[src/rtl/rv_pkg.sv]
// Shared pipeline-control types for the hazard controller.
// Contents: forwarding select encoding, per-stage control bundle, bubble constant,
//           and a helper that resolves one forwarding select.
package rv_pkg;

  typedef enum logic [1:0] {
    FWD_RF  = 2'b00,
    FWD_MEM = 2'b01,
    FWD_WB  = 2'b10
  } fwd_sel_t;

  // Control bundle carried down ID/EX -> EX/MEM -> MEM/WB.
  typedef struct packed {
    logic       reg_write;
    logic       load;
    logic       store;
    logic       branch;
    logic [1:0] next_sel;
    logic [4:0] rs1;
    logic [4:0] rs2;
    logic [4:0] rd;
    logic       use_rs1;
    logic       use_rs2;
  } pipe_ctrl_t;

  // A bubble is all-zero: it never writes, loads, stores or branches.
  localparam pipe_ctrl_t PIPE_BUBBLE = '0;

  // Pick the operand source for one EX source register. The MEM stage wins over
  // WB because it holds the younger result. A load in MEM has no data yet, so
  // it is never a forwarding source (the load-use stall covers that case).
  function automatic fwd_sel_t fwd_pick(
    input logic       use_src,
    input logic [4:0] src,
    input pipe_ctrl_t mem,
    input pipe_ctrl_t wb
  );
    fwd_sel_t sel;
    sel = FWD_RF;
    if (use_src && (src != 5'd0)) begin
      if (mem.reg_write && !mem.load && (mem.rd == src)) begin
        sel = FWD_MEM;
      end else if (wb.reg_write && (wb.rd == src)) begin
        sel = FWD_WB;
      end
    end
    return sel;
  endfunction

endpackage

[src/rtl/ctrl_stage_reg.sv]
// One pipeline control stage register holding a pipe_ctrl_t bundle.
// Ports: clk/rst (sync, active-high), bubble_i forces a bubble at the next edge,
//        d_i is the incoming bundle, q_o the registered bundle.
module ctrl_stage_reg
  import rv_pkg::*;
(
  input  logic       clk,
  input  logic       rst,
  input  logic       bubble_i,
  input  pipe_ctrl_t d_i,
  output pipe_ctrl_t q_o
);

  pipe_ctrl_t stage_q;

  always_ff @(posedge clk) begin
    if (rst || bubble_i) begin
      stage_q <= PIPE_BUBBLE;
    end else begin
      stage_q <= d_i;
    end
  end

  assign q_o = stage_q;

endmodule

[src/rtl/pipe_hazard_ctrl.sv]
// Hazard controller for a 5-stage pipeline: load-use stall, redirect flush,
// EX operand forwarding select, and saturating stall/flush event counters.
// Ports: ID decode inputs (id_*), ex_redirect; stall/flush/fwd outputs are
//        combinational, per-stage control outputs (ex_*, mem_*, wb_*) and the
//        16-bit counters are registered.
module pipe_hazard_ctrl
  import rv_pkg::*;
(
  input  logic        clk,
  input  logic        rst,
  input  logic        id_valid,
  input  logic        id_reg_write,
  input  logic        id_load,
  input  logic        id_store,
  input  logic        id_branch,
  input  logic [1:0]  id_next_sel,
  input  logic [4:0]  id_rs1,
  input  logic [4:0]  id_rs2,
  input  logic [4:0]  id_rd,
  input  logic        id_use_rs1,
  input  logic        id_use_rs2,
  input  logic        ex_redirect,
  output logic        stall_pc,
  output logic        stall_if_id,
  output logic        flush_if_id,
  output logic        ex_reg_write,
  output logic        ex_load,
  output logic        ex_store,
  output logic        ex_branch,
  output logic [1:0]  ex_next_sel,
  output logic [4:0]  ex_rd,
  output logic [4:0]  mem_rd,
  output logic [4:0]  wb_rd,
  output logic        mem_reg_write,
  output logic        mem_load,
  output logic        mem_store,
  output logic        wb_reg_write,
  output logic [1:0]  fwd_a,
  output logic [1:0]  fwd_b,
  output logic [15:0] stall_cnt,
  output logic [15:0] flush_cnt
);

  pipe_ctrl_t id_ctrl;
  pipe_ctrl_t idex_q;
  pipe_ctrl_t exmem_q;
  pipe_ctrl_t memwb_q;

  logic       load_use;
  logic       idex_bubble;
  logic [15:0] stall_cnt_q, stall_cnt_d;
  logic [15:0] flush_cnt_q, flush_cnt_d;

  always_comb begin
    id_ctrl           = PIPE_BUBBLE;
    id_ctrl.reg_write = id_reg_write;
    id_ctrl.load      = id_load;
    id_ctrl.store     = id_store;
    id_ctrl.branch    = id_branch;
    id_ctrl.next_sel  = id_next_sel;
    id_ctrl.rs1       = id_rs1;
    id_ctrl.rs2       = id_rs2;
    id_ctrl.rd        = id_rd;
    id_ctrl.use_rs1   = id_use_rs1;
    id_ctrl.use_rs2   = id_use_rs2;
  end

  // Load in EX whose result the ID instruction needs; x0 is never a hazard.
  assign load_use = !rst && idex_q.load && (idex_q.rd != 5'd0) && id_valid &&
                    ((id_use_rs1 && (id_rs1 == idex_q.rd)) ||
                     (id_use_rs2 && (id_rs2 == idex_q.rd)));

  // Redirect wins over load-use: the ID instruction is discarded anyway, so
  // holding the front end for it would only waste a cycle.
  assign flush_if_id = !rst && ex_redirect;
  assign stall_pc    = load_use && !ex_redirect;
  assign stall_if_id = stall_pc;

  assign idex_bubble = flush_if_id || stall_pc || !id_valid;

  // EX/MEM and MEM/WB never hold: a stall only injects a bubble at ID/EX.
  ctrl_stage_reg u_idex (
    .clk      (clk),
    .rst      (rst),
    .bubble_i (idex_bubble),
    .d_i      (id_ctrl),
    .q_o      (idex_q)
  );

  ctrl_stage_reg u_exmem (
    .clk      (clk),
    .rst      (rst),
    .bubble_i (1'b0),
    .d_i      (idex_q),
    .q_o      (exmem_q)
  );

  ctrl_stage_reg u_memwb (
    .clk      (clk),
    .rst      (rst),
    .bubble_i (1'b0),
    .d_i      (exmem_q),
    .q_o      (memwb_q)
  );

  // Forwarding selects are forced to the register file while in reset.
  always_comb begin
    fwd_a = FWD_RF;
    fwd_b = FWD_RF;
    if (!rst) begin
      fwd_a = fwd_pick(idex_q.use_rs1, idex_q.rs1, exmem_q, memwb_q);
      fwd_b = fwd_pick(idex_q.use_rs2, idex_q.rs2, exmem_q, memwb_q);
    end
  end

  always_comb begin
    stall_cnt_d = stall_cnt_q;
    flush_cnt_d = flush_cnt_q;
    if (stall_pc && (stall_cnt_q != 16'hFFFF)) begin
      stall_cnt_d = stall_cnt_q + 16'd1;
    end
    if (flush_if_id && (flush_cnt_q != 16'hFFFF)) begin
      flush_cnt_d = flush_cnt_q + 16'd1;
    end
  end

  always_ff @(posedge clk) begin
    if (rst) begin
      stall_cnt_q <= 16'd0;
      flush_cnt_q <= 16'd0;
    end else begin
      stall_cnt_q <= stall_cnt_d;
      flush_cnt_q <= flush_cnt_d;
    end
  end

  assign stall_cnt     = stall_cnt_q;
  assign flush_cnt     = flush_cnt_q;

  assign ex_reg_write  = idex_q.reg_write;
  assign ex_load       = idex_q.load;
  assign ex_store      = idex_q.store;
  assign ex_branch     = idex_q.branch;
  assign ex_next_sel   = idex_q.next_sel;
  assign ex_rd         = idex_q.rd;

  assign mem_reg_write = exmem_q.reg_write;
  assign mem_load      = exmem_q.load;
  assign mem_store     = exmem_q.store;
  assign mem_rd        = exmem_q.rd;

  assign wb_reg_write  = memwb_q.reg_write;
  assign wb_rd         = memwb_q.rd;

  // Later-stage fields not needed here still travel with the bundle.
  logic unused_stage_bits;
  assign unused_stage_bits = ^{exmem_q, memwb_q};

endmodule

[config.mk]
export PLATFORM = asap7
export DESIGN_NAME = pipe_hazard_ctrl
export DESIGN_NICKNAME = d
export VERILOG_FILES = /design/src/rtl/rv_pkg.sv /design/src/rtl/ctrl_stage_reg.sv /design/src/rtl/pipe_hazard_ctrl.sv
export SDC_FILE = /design/constraint.sdc
export NUM_CORES = 1
export LEC_CHECK = 0
export ABC_CLOCK_PERIOD_IN_PS = 410
export BUFFER_PORTS_ARGS = -buffer_cell BUFx2_ASAP7_75t_R
export CORE_ASPECT_RATIO = 0.8
export CORE_MARGIN = 1
export CORE_UTILIZATION = 50
export CORNER = WC
export CTS_BUF_LIST = BUFx4_ASAP7_75t_R BUFx8_ASAP7_75t_R BUFx16f_ASAP7_75t_R
export CTS_CLUSTER_SIZE = 28
export DETAILED_ROUTE_END_ITERATION = 10
export GPL_ROUTABILITY_DRIVEN = 0
export GPL_TIMING_DRIVEN = 1
export MAX_ROUTING_LAYER = M5
export PLACE_DENSITY = 0.79
export SETUP_SLACK_MARGIN = 15.0
export SLEW_MARGIN = 5
export SYNTH_ARGS = -nofsm -noshare
export SYNTH_HDL_FRONTEND = slang
export SYNTH_HIERARCHICAL = 1
export SYNTH_MINIMUM_KEEP_SIZE = 0
export SYNTH_SLANG_ARGS = --single-unit
[constraint.sdc]
# times in ps, capacitances in fF
create_clock -name clk -period 410 [get_ports clk]
set_input_delay 41 -clock clk [delete_from_list [all_inputs] [get_ports clk]]
set_output_delay 41 -clock clk [all_outputs]
set_load 10 [all_outputs]
==> results of run 1 <==
## what timing repair did
action / in CTS / in global routing
gates cloned: 0 / 1
setup buffers: 22 / 11
endpoints found under the setup margin: 55 / 58
hold endpoints to repair: 19 / 8
gates resized for setup: 42 / 13
pin swaps: 27 / 14
hold buffers: 28 / 8
## layout by cell type, fill, tap and decap left out, drive strengths merged
master / count
AND2: 47
AND3: 23
AND4: 5
AND5: 6
AO21: 10
AO22: 1
AO221: 1
AOI21: 4
AOI211: 3
AOI22: 1
BUF: 237
DFFHQN: 69
INV: 90
NAND2: 11
NAND3: 1
NOR2: 12
NOR3: 2
OA21: 4
OA211: 5
OA222: 1
OA31: 1
OAI21: 8
OR2: 6
OR3: 17
OR4: 10
OR5: 6
TIELO: 2
XNOR2: 27
XOR2: 3
## final cells by class
type | instances | area share, %
Clock buffer | 9 | 1.27
Inverter | 83 | 5.61
Sequential cell | 69 | 27.8
Clock inverter | 7 | 0.684
Tie cell | 2 | 0.121
Multi-Input combinational cell | 215 | 36.5
Timing Repair Buffer | 228 | 25.4
Tap cell | 66 | 2.66
## worst register-to-register path, stage delays in order (launching register included)
cell and delay (ps):
DFFHQNx1 89, INVx3 22, BUFx6f 30, OR5x1 79
NAND3x1 42, NOR2x2 26, BUFx3 31, OR3x1 52
NOR2x2 32, BUFx6f 44, AND2x4 32
## worst max-delay path by stage
stage                             start  slack [ps]             end
after floorplan           u_idex/q_o[5]        -109  u_idex/q_o[10]
after CTS                 u_idex/q_o[4]         -75     stall_if_id
final                     u_idex/q_o[4]         -87  u_idex/q_o[16]
after global routing      u_idex/q_o[6]         -98  u_idex/q_o[15]
after detailed placement  u_idex/q_o[5]         -40   u_idex/q_o[0]
after global placement     stall_cnt[3]         -39    stall_cnt[3]
## metrics by stage
stage | area, um2 | std cells | utilization (%)
2_1_floorplan | 52.2 | 386 | -
3_3_place_gp | 64.2 | 594 | 64.1
3_5_place_dp | 64.2 | 594 | 64.1
4_1_cts | 70.8 | 660 | 70.7
5_1_grt | 72.5 | 679 | 72.4
6_report | 72.5 | 679 | 72.4
## registers in the layout, summed over array words and instances (netlist names)
signal	flops
flush_cnt	16
stall_cnt	16
u_exmem/q_o	8
u_idex/q_o	23
u_memwb/q_o	6
## where the power goes
group | switching [mW] | leakage, nW | total (mW) | internal (mW)
Combinational | 0.0239 | 963 | 0.0481 | 0.0233
Clock | 0.0574 | 21.9 | 0.0934 | 0.0360
Sequential | 0.00107 | 177 | 0.160 | 0.159
Total | 0.0823 | 1160 | 0.302 | 0.218
## layer usage
layer  GRT usage (%)  wire, um
M2              19.6       416
M3              19.9       579
M4              3.20        86
M5              3.65        76
M6                 -         0
M7                 -         0
==> results.cfg, run 1 <==
[sta]
rsz0062_at_grt = true
maxSlewViolCount = 0
min_period_ps = 497
hold_violations = 0
fin_skew_ps = 5.88
setup_viol_count_final = 49
post-route-period-util_pct = 121
setup_ws_ps = -87.4
hold_ws_ps = 7.38
slew_headroom_pct = 68.3
worstMarginPinSlew_ps = 101
fin_setup_tns_ps = -3220
max_freq_mhz = 2010

[drt]
avgViaCountPerCell = 6.03
drtPass1Iterations = 4
vias = 4094
drc_errors = 0
drtAntennaViolNets = 0
wl_mm = 1.16
wl_per_cell_um = 1.71
first_iter_violations = 62

[clock_tree]
clock_sinks = 69
clock_latency_ps = 91
clk_pin_slew_worst_paths_ps = 35
root_buffer = BUFx4
htreeDepth = 3
tritoncts = built
cts_buffer_depth = 2
cts_buffers = 9

[run_status]
status = complete, but fails checks
violations = setup timing

[place]
dp.final_hpwl_um = 822
post-place-ws_ps = -40.4
port_buffers = 90

[job]
drv_cap = 0

[pwr]
p_leak_nw = 1160
power_density_mw_per_mm2 = 4160
power_uw = 302
vdd_drop_max_mv = 2.92

[layout]
final_nets = 635
n_fill_cell = 482
multi_input_area_um2 = 26.5
area_growth_pct = 42.7
layout-drive-gt1-share_pct = 61.7
register_area_um2 = 20.1
n_antenna_cell = 0

[worst_setup_path]
cp.required_ps = 482
slowest_delay_ps = 89
end_kind = register
crit_type = register to register
cp.depth = 10
worst_r2r_endpoint = u_idex/q_o[16]
cp_data_arrival_time_ps = 570
cpMaxStageDelayCell = DFFHQNx1
r2r_cells = 10
crit_family = simple AND/OR/NAND/NOR gates
cp_max_fo = 11
crit_chain = INVx3 -> BUFx6f -> OR5x1 -> NAND3x1 -> NOR2x2 -> BUFx3 -> OR3x1 -> NOR2x2 -> BUFx6f -> AND2x4
start_kind = register
crit_buf_inv = 4
r2r-start = u_idex/q_o[4]
rrSetupSlack_ps = -87

[floorplan]
fp.coreArea_um2 = 100
die_area_um2 = 146
ios = 91
die-height_um = 11.0
initial_core_util_pct = 50.7
die_w_um = 13.3
floorplan.rows = 33

[logic_synthesis]
synth.avg_cell_area_um2 = 0.132
synth_cells = 385
ys.warnings.count = 35
synth.cell_area_um2 = 50.8

[global_route]
grt_pass1_vias = 3887
grt_start_max_net_pins = 29
overflow = 0
grtUsageTotal_pct = 12.4
grt_pass1_wl_mm = 1.79

[min_path]
hold_start = id_rs2[1]
hp-class = input port to register
min_path_cells = 3
holdPathEnd = u_idex/q_o[8]
Note: power is estimated with default switching activity, not from simulation.
==> inputs of run 2 (changes only) <==
--- a/config.mk
+++ b/config.mk
@@ -5,9 +5,8 @@
 export SDC_FILE = /design/constraint.sdc
 export NUM_CORES = 1
 export LEC_CHECK = 0
-export ABC_CLOCK_PERIOD_IN_PS = 410
+export ABC_CLOCK_PERIOD_IN_PS = 605
 export BUFFER_PORTS_ARGS = -buffer_cell BUFx2_ASAP7_75t_R
-export CORE_ASPECT_RATIO = 0.8
 export CORE_MARGIN = 1
 export CORE_UTILIZATION = 50
 export CORNER = WC
@@ -17,7 +16,7 @@
 export GPL_ROUTABILITY_DRIVEN = 0
 export GPL_TIMING_DRIVEN = 1
 export MAX_ROUTING_LAYER = M5
-export PLACE_DENSITY = 0.79
+export PLACE_DENSITY = 0.76
 export SETUP_SLACK_MARGIN = 15.0
 export SLEW_MARGIN = 5
 export SYNTH_ARGS = -nofsm -noshare
==> constraint.sdc (replaced) <==
# times in ps, capacitances in fF
create_clock -name clk -period 605 [get_ports clk]
set_input_delay 60.5 -clock clk [delete_from_list [all_inputs] [get_ports clk]]
set_output_delay 60.5 -clock clk [all_outputs]
set_load 10 [all_outputs]
==> run 2 against run 1 <==
  * The run now ends clean
  * Largest power group unchanged
  * Worst setup slack gained 140 ps
  * Clock power shrank 20%
  * Die area shrank 0.18%
  * Critical path depth shrank 3
  * Highest routed layer unchanged
  * Routed wire length shrank 20%
==> results.cfg, run 2 (synthesis gave the netlist of run 1 again) <==
[worst_setup_path]
cpMaxStageDelayCell = DFFHQNx1
crit_chain = INVx2 -> INVx1 -> OA222x2 -> AND5x1 -> NOR2x1 -> NOR2x1 -> BUFx2
crit_top_cell = NOR2x1
cp_data_arrival_time_ps = 491
start_kind = register
end_kind = output port
cp-startpoint = u_idex/q_o[2]
cp.required_ps = 545
r2r-start = u_idex/q_o[5]
cp_max_fo = 5
crit_type = register to output port
r2r_cells = 9
slowest_delay_ps = 85

[floorplan]
die_w_um = 12.1
initial_core_util_pct = 50.6
die-height_um = 12.1
fp.coreArea_um2 = 100
ios = 91
die_area_um2 = 146
floorplan.rows = 37

[min_path]
hp-class = input port to register
min_path_cells = 3
hold_start = id_next_sel[1]

[drt]
first_iter_violations = 64
wl_um = 925
drc_errors = 0
wl_per_cell_um = 1.61
vias = 3389
drtAntennaViolNets = 0
drtPass1Iterations = 2
avgViaCountPerCell = 5.91

[sta]
slew_headroom_pct = 43.5
post-route-period-util_pct = 91.1
fin_setup_tns_ps = 0
worstMarginPinSlew_ps = 181
maxSlewViolCount = 0
setup_viol_count_final = 0
rsz0062_at_grt = false
min_period_ps = 551
max_freq_mhz = 1810
hold_violations = 0
fin_skew_ps = 5.97

[place]
dpl_cell_area_um2 = 57.8
port_buffers = 90
dp.cells = 534
dp.final_hpwl_um = 731

[clock_tree]
cts_buffers = 9
tritoncts = built
cts_buffer_depth = 2
clock_latency_ps = 92
root_buffer = BUFx4
clk_pin_slew_worst_paths_ps = 36
cts_setup_buffers = 0
htreeDepth = 3
clock_sinks = 69

[layout]
design_area_um2 = 61.3
final_nets = 521
layout-drive-gt1-share_pct = 46.5
final_cell_mix = BUFx2 (114), INVx1 (78), DFFHQNx1 (69)
layout_commonest_cell = BUFx2
area_growth_pct = 20.7
fin_cells = 573
n_antenna_cell = 0
largest_register_ff_count = 23

[pwr]
power_uw = 209
vdd_drop_max_mv = 1.28
power_density_mw_per_mm2 = 3410
p_leak_nw = 862

[global_route]
grt_start_max_net_pins = 27
grt_pass1_vias = 3412
grtUsageTotal_pct = 10.6
overflow = 0
grt_pass1_wl_mm = 1.52

[job]
drv_cap = 0

[run_status]
status = finished, final reports clean
## run 2: worst max-delay path: cells and delay by family (launching register included)
family	cells	cell delay, ps
AO/OA/AOI/OAI	1	50
buffers and inverters	3	115
flip-flops	1	85
AND/OR/NAND/NOR	3	146
## run 2: layer usage
metal  up-vias  part of all wire (%)  routed length, um  GRT usage [%]
M5           0                   5.9                 55           4.16
M4          63                   6.8                 63           2.57
M7           -                     0                  0              -
M3         156                    50                459           16.6
M1        1437                     -                  -              -
M2        1733                    37                346           16.3
M6           0                     0                  0              -
## run 2: timing repair
item | in CTS | in global routing
endpoints found under the hold margin | 22 | 1
setup endpoints to repair | 0 | 0
resized for setup | 0 | 0
hold buffers | 22 | 1
## run 2: area by class of cell
| type | instances | area (um2) |
|---|---|---|
| Fill cell | 538 | 39.1 |
| Multi-Input combinational cell | 215 | 25.1 |
| Sequential cell | 69 | 20.1 |
| Timing Repair Buffer | 114 | 8.31 |
| Inverter | 83 | 3.70 |
| Tap cell | 74 | 2.16 |
| Clock buffer | 10 | 1.24 |
| Clock inverter | 6 | 0.525 |
| Tie cell | 2 | 0.0875 |
## run 2: power by group
group	switching (mW)	internal (mW)	total, mW	leakage (nW)
sequential	0.000690	0.108	0.109	177
combinational	0.0138	0.0116	0.0260	654
clock	0.0408	0.0338	0.0746	30.4
total	0.0553	0.153	0.209	862
## run 2: final timing paths
kind                                  endpoint  slack [ps]
worst min-delay path            u_idex/q_o[18]          20
worst max register to register   u_idex/q_o[1]          60
worst min register to register   stall_cnt[15]          86
worst max-delay path               stall_if_id          54
## run 2: metrics by stage
| step | util, % | setup WS (ps) | hold slack (ps) |
|---|---|---|---|
| floorplan | - | 23.9 | 69.3 |
| global placement | 57.6 | 67.4 | 83.2 |
| detailed placement | 57.6 | 58.7 | 85.2 |
| CTS | 61.0 | 46.9 | 1.59 |
| global route | 61.1 | 26.3 | 13.5 |
| finish | 61.1 | 53.6 | 20.3 |
==> inputs of run 3 (changes only) <==
--- a/config.mk
+++ b/config.mk
@@ -8,7 +8,7 @@
 export ABC_CLOCK_PERIOD_IN_PS = 605
 export BUFFER_PORTS_ARGS = -buffer_cell BUFx2_ASAP7_75t_R
 export CORE_MARGIN = 1
-export CORE_UTILIZATION = 50
+export CORE_UTILIZATION = 60
 export CORNER = WC
 export CTS_BUF_LIST = BUFx4_ASAP7_75t_R BUFx8_ASAP7_75t_R BUFx16f_ASAP7_75t_R
 export CTS_CLUSTER_SIZE = 28
@@ -16,7 +16,7 @@
 export GPL_ROUTABILITY_DRIVEN = 0
 export GPL_TIMING_DRIVEN = 1
 export MAX_ROUTING_LAYER = M5
-export PLACE_DENSITY = 0.76
+export PLACE_DENSITY = 0.88
 export SETUP_SLACK_MARGIN = 15.0
 export SLEW_MARGIN = 5
 export SYNTH_ARGS = -nofsm -noshare
==> run 3 against run 2 <==
  * Routed wire length rose by 4.8%
  * Sequential share of layout area rose by 0.13 points
  * Critical path depth did not move
  * Global-route usage rose by 2.1 points
  * Clock power rose by 1%
  * Combinational power barely moved
  * Final area fell by 0.38%
  * Clock skew rose by 1.5 ps
  * Sequential power barely moved
  * First-iteration DRC count rose by 55%
==> results.cfg, run 3 (synthesis gave the netlist of run 1 again) <==
[run_status]
status = finished, final reports clean

[clock_tree]
htreeDepth = 3
clock_sinks = 69
tritoncts = built
cts_buffers = 9
root_buffer = BUFx4
clk_pin_slew_worst_paths_ps = 39
cts_buffer_depth = 2
cts_setup_buffers = 0
cts_resized = 0
clock_latency_ps = 94

[layout]
final_nets = 521
layout-drive-gt1-share_pct = 46.5
register_area_um2 = 20.1
fin_cells = 565
multi_input_area_um2 = 25.1
final_cell_mix = BUFx2 (114), INVx1 (78), DFFHQNx1 (69)
n_antenna_cell = 0
largest_register_ff_count = 23
n_fill_cell = 405
area_growth_pct = 20.2
layout_commonest_cell = BUFx2
finish.utilization_pct = 75.1

[sta]
hold_ws_ps = 17.6
post-route-period-util_pct = 93.3
slew_headroom_pct = 43.0
fin_skew_ps = 7.51
min_period_ps = 565
worstMarginPinSlew_ps = 182
rsz0062_at_grt = false
maxSlewViolCount = 0
fin_setup_tns_ps = 0
setup_viol_count_final = 0
max_freq_mhz = 1770
hold_violations = 0

[global_route]
overflow = 0
grtUsageTotal_pct = 12.7
grt_pass1_wl_mm = 1.56
grt_start_max_net_pins = 27
grt_pass1_vias = 3493

[drt]
avgViaCountPerCell = 6.24
wl_per_cell_um = 1.72
drtAntennaViolNets = 0
first_iter_violations = 99
vias = 3527
drc_errors = 0
wl_um = 969
drtPass1Iterations = 4

[floorplan]
die-height_um = 11.2
fp.coreArea_um2 = 81.3
die_w_um = 11.2
die_area_um2 = 125
ios = 91
initial_core_util_pct = 62.5
floorplan.rows = 33

[place]
dp.final_hpwl_um = 723
dp.cells = 526
port_buffers = 90

[pwr]
vdd_drop_max_mv = 1.33
power_uw = 210
p_leak_nw = 862
power_density_mw_per_mm2 = 3440

[worst_setup_path]
crit_top_cell = NOR2x1
end_kind = output port
crit_family = simple AND/OR/NAND/NOR gates
start_kind = register
cp_max_fo = 5
crit_type = register to output port
cp.required_ps = 545
cpMaxStageDelayCell = DFFHQNx1
cp_data_arrival_time_ps = 504
slowest_delay_ps = 85
crit_chain = INVx2 -> INVx1 -> OA222x2 -> AND5x1 -> NOR2x1 -> NOR2x1 -> BUFx2
crit_buf_inv = 3

[min_path]
hp-class = input port to register

[job]
drv_cap = 0
## run 3: cell counts in the layout (fill, tap and decap cells not counted)
No cell type changed its count.
## run 3: timing repair
item	4_1_cts	5_1_grt
setup endpoints to repair	0	0
hold buffers	20	3
hold endpoints to repair	20	3
## run 3: report_power, final
group / internal [mW] / switching, mW / total [mW]
combinational: 0.0116 / 0.0140 / 0.0262
clock: 0.0338 / 0.0417 / 0.0755
sequential: 0.108 / 0.000731 / 0.109
total: 0.153 / 0.0564 / 0.210
## run 3: final cells by class
type | instances | area share, %
multi-input cells | 215 | 41.2
flip-flops and latches | 69 | 33.0
repair buffers | 114 | 13.6
inverters | 83 | 6.07
well taps | 66 | 3.15
clock buffers | 10 | 2.03
clock inverters | 6 | 0.860
tie cells | 2 | 0.143
## run 3: path summary, 6_finish.rpt
check	slack, ps	depth (start not counted)	start	to
setup / recovery	40	7	u_idex/q_o[2]	stall_if_id
hold / removal	18	3	id_rd[3]	u_idex/q_o[5]
hold reg to reg	88	1	stall_cnt[4]	stall_cnt[4]
setup reg to reg	45	9	u_idex/q_o[5]	u_idex/q_o[15]
## run 3: metrics by stage
| step | instance area, um2 | setup WS, ps |
|---|---|---|
| global placement | 57.6 | 69.6 |
| global route | 61.0 | 22.8 |
| finish | 61.0 | 40.2 |
| floorplan | 50.9 | 23.9 |
| CTS | 60.8 | 47.1 |
| detailed placement | 57.6 | 57.4 |
## run 3: tightest hold or removal path: stages
cell and delay, ps:
BUFx2 23, BUFx2 27, AND2x4 27
## run 3: layer usage
layer | vias to the layer above | global-route usage [%] | wire, um
M1 | 1437 | - | -
M2 | 1804 | 19.5 | 336
M3 | 225 | 19.8 | 475
M4 | 61 | 4.09 | 103
M5 | 0 | 4.21 | 53
M6 | 0 | - | 0
M7 | - | - | 0
